===== src/rtl/miner_pkg.sv =====
`default_nettype none
// ============================================================================
// Module      : miner_pkg
// Description : Shared widths, FSM state and result record for the job
//               scheduler and its result FIFO.
// Revision    : 1.0 - initial release
// ============================================================================
package miner_pkg;

    localparam int JOB_W      = 352;
    localparam int WORD_W     = 32;
    localparam int LOAD_WORDS = 11;
    localparam int ID_W       = 8;

    typedef enum logic [1:0] {
        ST_IDLE   = 2'd0,
        ST_LOAD   = 2'd1,
        ST_RUN    = 2'd2,
        ST_REPORT = 2'd3
    } state_t;

    typedef struct packed {
        logic              timeout;
        logic [ID_W-1:0]   id;
        logic [WORD_W-1:0] nonce;
    } result_t;

    // Word k of a job, MSB word first.
    function automatic logic [WORD_W-1:0] job_word(input logic [JOB_W-1:0] job,
                                                   input logic [3:0]       k);
        return job[JOB_W-1-WORD_W*int'(k) -: WORD_W];
    endfunction

endpackage
`default_nettype wire


===== src/rtl/miner_result_fifo.sv =====
`default_nettype none
// ============================================================================
// Module      : miner_result_fifo
// Description : Small synchronous first-word-fall-through FIFO for results.
// Revision    : 1.0 - initial release
// ============================================================================
module miner_result_fifo #(
    parameter int WIDTH      = 41,
    parameter int DEPTH_LOG2 = 2
) (
    input  logic             osc_clk,
    input  logic             rst_n,
    input  logic             push,
    input  logic [WIDTH-1:0] din,
    input  logic             pop,
    output logic [WIDTH-1:0] dout,
    output logic             empty,
    output logic             full
);

    logic [WIDTH-1:0]  r_mem [2**DEPTH_LOG2];
    logic [DEPTH_LOG2:0] r_wr_ptr;
    logic [DEPTH_LOG2:0] r_rd_ptr;
    logic              w_do_push;
    logic              w_do_pop;

    assign empty = (r_wr_ptr == r_rd_ptr);
    assign full  = (r_wr_ptr[DEPTH_LOG2] != r_rd_ptr[DEPTH_LOG2]) &&
                   (r_wr_ptr[DEPTH_LOG2-1:0] == r_rd_ptr[DEPTH_LOG2-1:0]);

    assign w_do_pop  = pop && !empty;
    // A pop in the same cycle frees the slot a full-FIFO push needs.
    assign w_do_push = push && (!full || w_do_pop);

    // Empty FIFO presents zeros so the result outputs idle at their reset values.
    assign dout = empty ? '0 : r_mem[r_rd_ptr[DEPTH_LOG2-1:0]];

    always_ff @(posedge osc_clk or negedge rst_n) begin
        if (!rst_n) begin
            r_wr_ptr <= '0;
            r_rd_ptr <= '0;
        end else begin
            if (w_do_push) r_wr_ptr <= r_wr_ptr + 1'b1;
            if (w_do_pop)  r_rd_ptr <= r_rd_ptr + 1'b1;
        end
    end

    always_ff @(posedge osc_clk) begin
        if (w_do_push) r_mem[r_wr_ptr[DEPTH_LOG2-1:0]] <= din;
    end

endmodule
`default_nettype wire


===== src/rtl/miner_job_scheduler.sv =====
`default_nettype none
// ============================================================================
// Module      : miner_job_scheduler
// Description : Feeds jobs serially into one hashing core, supervises the scan
//               and queues one result (hit or timeout) per job.
// Revision    : 1.0 - initial release
// ============================================================================
module miner_job_scheduler
    import miner_pkg::*;
#(
    parameter logic [31:0] NONCE_OFFSET   = 32'd131,
    parameter logic [31:0] RUN_CYCLES     = 32'hFFFF_FFF0,
    parameter int          RES_DEPTH_LOG2 = 2
) (
    input  logic              osc_clk,
    input  logic              rst_n,
    input  logic              job_valid,
    output logic              job_ready,
    input  logic [JOB_W-1:0]  job_data,
    input  logic [ID_W-1:0]   job_id,
    input  logic              abort,
    output logic              miner_ready,
    output logic [WORD_W-1:0] miner_serial_in,
    input  logic              miner_hit,
    input  logic [WORD_W-1:0] miner_nonce,
    output logic              res_valid,
    input  logic              res_ready,
    output logic [WORD_W-1:0] res_nonce,
    output logic [ID_W-1:0]   res_job_id,
    output logic              res_timeout,
    output logic              busy
);

    localparam logic [3:0] C_LAST_IDX = 4'(LOAD_WORDS);

    state_t             r_state;
    logic               r_slot_full;
    logic [JOB_W-1:0]   r_slot_data;
    logic [ID_W-1:0]    r_slot_id;
    logic [JOB_W-1:0]   r_active_data;
    logic [ID_W-1:0]    r_active_id;
    logic [3:0]         r_word_idx;
    logic [31:0]        r_run_cnt;
    result_t            r_res;
    logic               r_miner_ready;
    logic [WORD_W-1:0]  r_serial;
    logic               w_slot_take;
    logic               w_push;
    logic               w_fifo_empty;
    logic               w_fifo_full;
    result_t            w_head;

    assign job_ready       = !r_slot_full;
    assign w_slot_take     = (r_state == ST_IDLE) && r_slot_full;
    assign w_push          = (r_state == ST_REPORT) && !w_fifo_full;
    assign miner_ready     = r_miner_ready;
    assign miner_serial_in = r_serial;
    assign busy            = (r_state != ST_IDLE);

    always_ff @(posedge osc_clk or negedge rst_n) begin
        if (!rst_n) begin
            r_slot_full <= 1'b0;
            r_slot_data <= '0;
            r_slot_id   <= '0;
        end else if (w_slot_take) begin
            r_slot_full <= 1'b0;
        end else if (job_valid && !r_slot_full) begin
            r_slot_full <= 1'b1;
            r_slot_data <= job_data;
            r_slot_id   <= job_id;
        end
    end

    always_ff @(posedge osc_clk or negedge rst_n) begin
        if (!rst_n) begin
            r_state       <= ST_IDLE;
            r_active_data <= '0;
            r_active_id   <= '0;
            r_word_idx    <= '0;
            r_run_cnt     <= '0;
            r_res         <= '0;
            r_miner_ready <= 1'b0;
            r_serial      <= '0;
        end else begin
            case (r_state)
                ST_IDLE: begin
                    if (r_slot_full) begin
                        r_active_data <= r_slot_data;
                        r_active_id   <= r_slot_id;
                        r_serial      <= job_word(r_slot_data, 4'd0);
                        r_miner_ready <= 1'b1;
                        r_word_idx    <= 4'd1;
                        r_state       <= ST_LOAD;
                    end
                end
                ST_LOAD: begin
                    if (abort) begin
                        r_miner_ready <= 1'b0;
                        r_serial      <= '0;
                        r_state       <= ST_IDLE;
                    end else if (r_word_idx == C_LAST_IDX) begin
                        r_miner_ready <= 1'b0;
                        r_serial      <= '0;
                        r_run_cnt     <= '0;
                        r_state       <= ST_RUN;
                    end else begin
                        r_serial   <= job_word(r_active_data, r_word_idx);
                        r_word_idx <= r_word_idx + 4'd1;
                    end
                end
                ST_RUN: begin
                    r_run_cnt <= r_run_cnt + 32'd1;
                    if (abort) begin
                        r_state <= ST_IDLE;
                    end else if (miner_hit) begin
                        r_res   <= '{timeout: 1'b0, id: r_active_id,
                                     nonce: miner_nonce - NONCE_OFFSET};
                        r_state <= ST_REPORT;
                    end else if (r_run_cnt == RUN_CYCLES - 32'd1) begin
                        r_res   <= '{timeout: 1'b1, id: r_active_id, nonce: '0};
                        r_state <= ST_REPORT;
                    end
                end
                ST_REPORT: begin
                    // Hold the captured result until the FIFO has room.
                    if (!w_fifo_full) r_state <= ST_IDLE;
                end
                default: r_state <= ST_IDLE;
            endcase
        end
    end

    miner_result_fifo #(
        .WIDTH      ($bits(result_t)),
        .DEPTH_LOG2 (RES_DEPTH_LOG2)
    ) u_result_fifo (
        .osc_clk (osc_clk),
        .rst_n   (rst_n),
        .push    (w_push),
        .din     (r_res),
        .pop     (res_ready),
        .dout    (w_head),
        .empty   (w_fifo_empty),
        .full    (w_fifo_full)
    );

    assign res_valid   = !w_fifo_empty;
    assign res_nonce   = w_head.nonce;
    assign res_job_id  = w_head.id;
    assign res_timeout = w_head.timeout;

endmodule
`default_nettype wire

===== config.mk =====
export PLATFORM = ihp-sg13g2
export DESIGN_NAME = miner_job_scheduler
export DESIGN_NICKNAME = d
export VERILOG_FILES = /design/src/rtl/miner_pkg.sv /design/src/rtl/miner_result_fifo.sv /design/src/rtl/miner_job_scheduler.sv
export SDC_FILE = /design/constraint.sdc
export NUM_CORES = 2
export LEC_CHECK = 0
export BUFFER_PORTS_ARGS = -buffer_cell sg13g2_buf_2
export CORE_ASPECT_RATIO = 1.75
export CORE_UTILIZATION = 35
export DETAILED_ROUTE_END_ITERATION = 10
export GPL_TIMING_DRIVEN = 0
export PLACE_DENSITY_LB_ADDON = 0.2
export SYNTH_ARGS = -nofsm -noshare
export SYNTH_HDL_FRONTEND = slang
export SYNTH_HIERARCHICAL = 1
export SYNTH_SLANG_ARGS = --single-unit

===== constraint.sdc =====
create_clock -name osc_clk -period 2.7 [get_ports osc_clk]
set_input_delay 0.135 -clock osc_clk [delete_from_list [all_inputs] [get_ports osc_clk]]
set_output_delay 0.135 -clock osc_clk [all_outputs]
set_load 0.1 [all_outputs]

==> impl_metrics.json <==
{
  "ys.flop_type": "dfrbpq_1",
  "fmax_ghz": 0.367,
  "status": "finished with violations",
  "finish.utilization": 0.453,
  "fin_area_um2": 102000,
  "io_buffers": 460,
  "tightest_slew_ns": 0.856,
  "grt_max_degree": 17,
  "cap_violations": 0,
  "initialDrtViolationCount": 2198,
  "cpMostUsedCell": "buf_2",
  "critical_path_class": "reg2reg",
  "synth_warnings": 4,
  "core_um2": 226000,
  "cp-startpoint": "r_word_idx[1]",
  "hold_class": "in2reg",
  "place_area_um2": 87700,
  "ctsHtreeMaxLevel": 5,
  "setup_ws_ns": -0.0243,
  "slew_violations": 0,
  "netlist-cell-type-count": 36,
  "start_util": 0.353,
  "rsz0062_at_grt": "false",
  "synth_comb_area_leader": "multiplexers",
  "cts_tree": "built",
  "required_ns": 3.01,
  "drtAntennaViolNets": 0,
  "setup_violations": 1,
  "r2r_end": "miner_serial_in[18]",
  "synth-xor-area-share": 0.00363,
  "rr_startpoint": "r_word_idx[1]",
  "power_density_nw_per_um2": 594,
  "hold_viol": 0,
  "holdPathStages": 4,
  "drive_gt1_frac": 0.162,
  "seq_area_frac_synth": 0.615,
  "antenna_found_initial": 12,
  "cts_buffer_depth": 4,
  "regToRegSetupSlack_ns": -0.02,
  "die_height_um": 667,
  "min_to": "r_res[11]",
  "num_io_pins": 475,
  "maxSlewHeadroom": 0.659,
  "dieArea_um2": 264000,
  "dpl.cell_count": 4098,
  "postSynthCellCount": 3133,
  "postSynthAreaPerCell_um2": 25.5,
  "critPathSlowestCell": "a221oi_1",
  "mostFrequentLayoutCell": "dfrbpq_1",
  "crit_chain": "buf_2 -> buf_2 -> buf_2 -> buf_2 -> buf_4 -> buf_4 -> o21ai_1 -> a221oi_1 -> nor2b_1 -> a21o_1",
  "clock-root-buffer": "buf_16",
  "violations": "max-fanout violations, negative setup slack",
  "vias_per_cell": 6.61,
  "postCtsSetupBuffers": 0,
  "final_nets": 5074,
  "final_cell_mix": "dfrbpq_1, mux2_1, buf_2",
  "startpoint_type": "flop",
  "hpwl_um": 182000,
  "vias": 30900,
  "cp_top_family": "buffers and inverters",
  "power_mw": 60.8,
  "n_fill_cell": 12500,
  "synth_seq_cells": 1003,
  "min_period_ns": 2.72,
  "grt_pass1_wl_um": 306000,
  "synthToLayoutAreaGrowth_pct": 28.2,
  "synth.area.mux_share": 0.244,
  "cp_max_fo": 8,
  "drv_fanout": 1,
  "num_tap_cells": 0,
  "gp_congestion": 0.564,
  "p_leak_nw": 8640,
  "grt_overflow": 0,
  "stdcell_count": 4678,
  "cts.sinks": 1003,
  "drc_errors": 0,
  "insertedDiodeCount": 0,
  "firstDrtPassIters": 6,
  "grt_usage": 0.108,
  "clkLatencyLatePin_ns": 0.42,
  "crit_buf_inv": 6,
  "row_count": 166,
  "wl_per_cell_um": 48.2,
  "die_w_um": 396,
  "finClkSkew_ns": 0.0211,
  "synthSimpleGateAreaFrac": 0.0478,
  "worstSetupEndpointType": "flop",
  "syn_area_um2": 79900,
  "hp-start": "miner_nonce[11]",
  "wirelength_um": 226000,
  "period_share": 1.01,
  "synth_compound_area_frac": 0.0483,
  "peakVddDrop_v": 0.00998,
  "ff2ff_path_depth": 10,
  "arrival_ns": 3.03,
  "clk_pin_slew_ns": 0.03,
  "cts_buffers": 175,
  "grt_pass1_vias": 32600,
  "slowest_delay_ns": 0.68
}
[flip-flops by register name, summed over array words and instances (netlist names)]
name / flops
u_result_fifo/r_wr_ptr: 3
u_result_fifo/r_rd_ptr: 3
r_run_cnt: 32
r_slot_full: 1
r_slot_id: 8
u_result_fifo/r_mem: 164
r_active_id: 8
r_res: 41
miner_ready: 1
miner_serial_in: 32
r_active_data: 352
r_word_idx: 4
r_state: 2
r_slot_data: 352
[Yosys cell counts, drive strengths merged, types with 3 or more instances]
cell,count,area (um2)
buf,268,3020
nor4,11,152
inv,42,230
nor2b,20,181
nand2b,43,390
nor3,14,142
or2,18,163
a221oi,34,494
a21o,48,610
nand4,24,261
or4,12,174
and3,6,76.2
nand3,78,708
dfrbpq,1003,49100
xor2,5,72.6
nor2,61,443
and4,3,43.5
or3,15,191
nand2,41,301
and2,64,581
mux4,53,2020
xnor2,15,218
o21ai,167,1520
mux2,965,17500
a22oi,80,868
a21oi,41,372
[kinds of logic (layout without fill, tap and decap cells)]
group,after synthesis,in the layout
AO/OA/AOI/OAI,370,370
XOR/XNOR,20,20
buffers and inverters,310,1692
flip-flops,1003,1003
multiplexers,1018,1018
other,1,164
AND/OR/NAND/NOR,411,411
[area by class of cell]
class / instances / area [um2] / share of cell area
inverter: 42 / 232 / 0.00227
timing repair buffer: 1203 / 13300 / 0.129
sequential: 1003 / 49100 / 0.480
multi-input combinational: 1819 / 27500 / 0.269
buffer: 268 / 3040 / 0.0297
tie: 164 / 1190 / 0.0116
clock buffer: 178 / 8050 / 0.0786
clock inverter: 1 / 7.26 / 0.0000709
[power by group]
group          switching [mW]  internal [mW]  total (mW)
Sequential               2.27           28.3        30.6
Clock                    4.77           9.57        14.3
Combinational            7.85           7.98        15.8
Total                    14.9           45.9        60.8
[worst register-to-register path, stage by stage (launching register included)]
cell and delay (ns):
dfrbpq_1 0.17, buf_2 0.10, buf_2 0.14, buf_2 0.17, buf_2 0.23, buf_4 0.22
buf_4 0.20, o21ai_1 0.20, a221oi_1 0.68, nor2b_1 0.36, a21o_1 0.16
[per-stage QoR]
stage | setup slack (ns) | TNS (ns) | hold slack (ns)
6_report | -0.0243 | -0.0243 | 0.0884
5_1_grt | 0.00729 | 0 | 0.0304
4_1_cts | 0.000624 | 0 | 0.00585
3_5_place_dp | -0.823 | -7.18 | 0.294
3_3_place_gp | -8.86 | -6635.22 | 0.277
2_1_floorplan | 1.30 | 0 | 0.232
[worst max path at each step]
stage                                      to  depth (start not counted)  slack [ns]
after CTS                 miner_serial_in[26]                         12      0.0006
after floorplan                 r_run_cnt[30]                          7        1.30
after global placement       r_slot_data[307]                          1       -8.86
after global routing      miner_serial_in[21]                         10       0.007
final                     miner_serial_in[18]                         10       -0.02
after detailed placement  miner_serial_in[26]                         12       -0.82
[per-layer routing]
metal / vias up / wire length, um / part of all wire / GRT usage
Metal5: - / 149 / 0.00066 / 0
Metal4: 26 / 14900 / 0.066 / 0.0165
Metal3: 866 / 89500 / 0.40 / 0.153
Metal2: 14900 / 121000 / 0.54 / 0.277
Metal1: 15100 / - / - / -
[timing repair]
item	CTS	global route
gates cloned	0	0
hold endpoints to repair	394	0
endpoints found under the setup margin	24	6
pin swaps	7	4
hold buffers	401	0
resized for setup	16	9
Power figures use the tool's default switching activity.
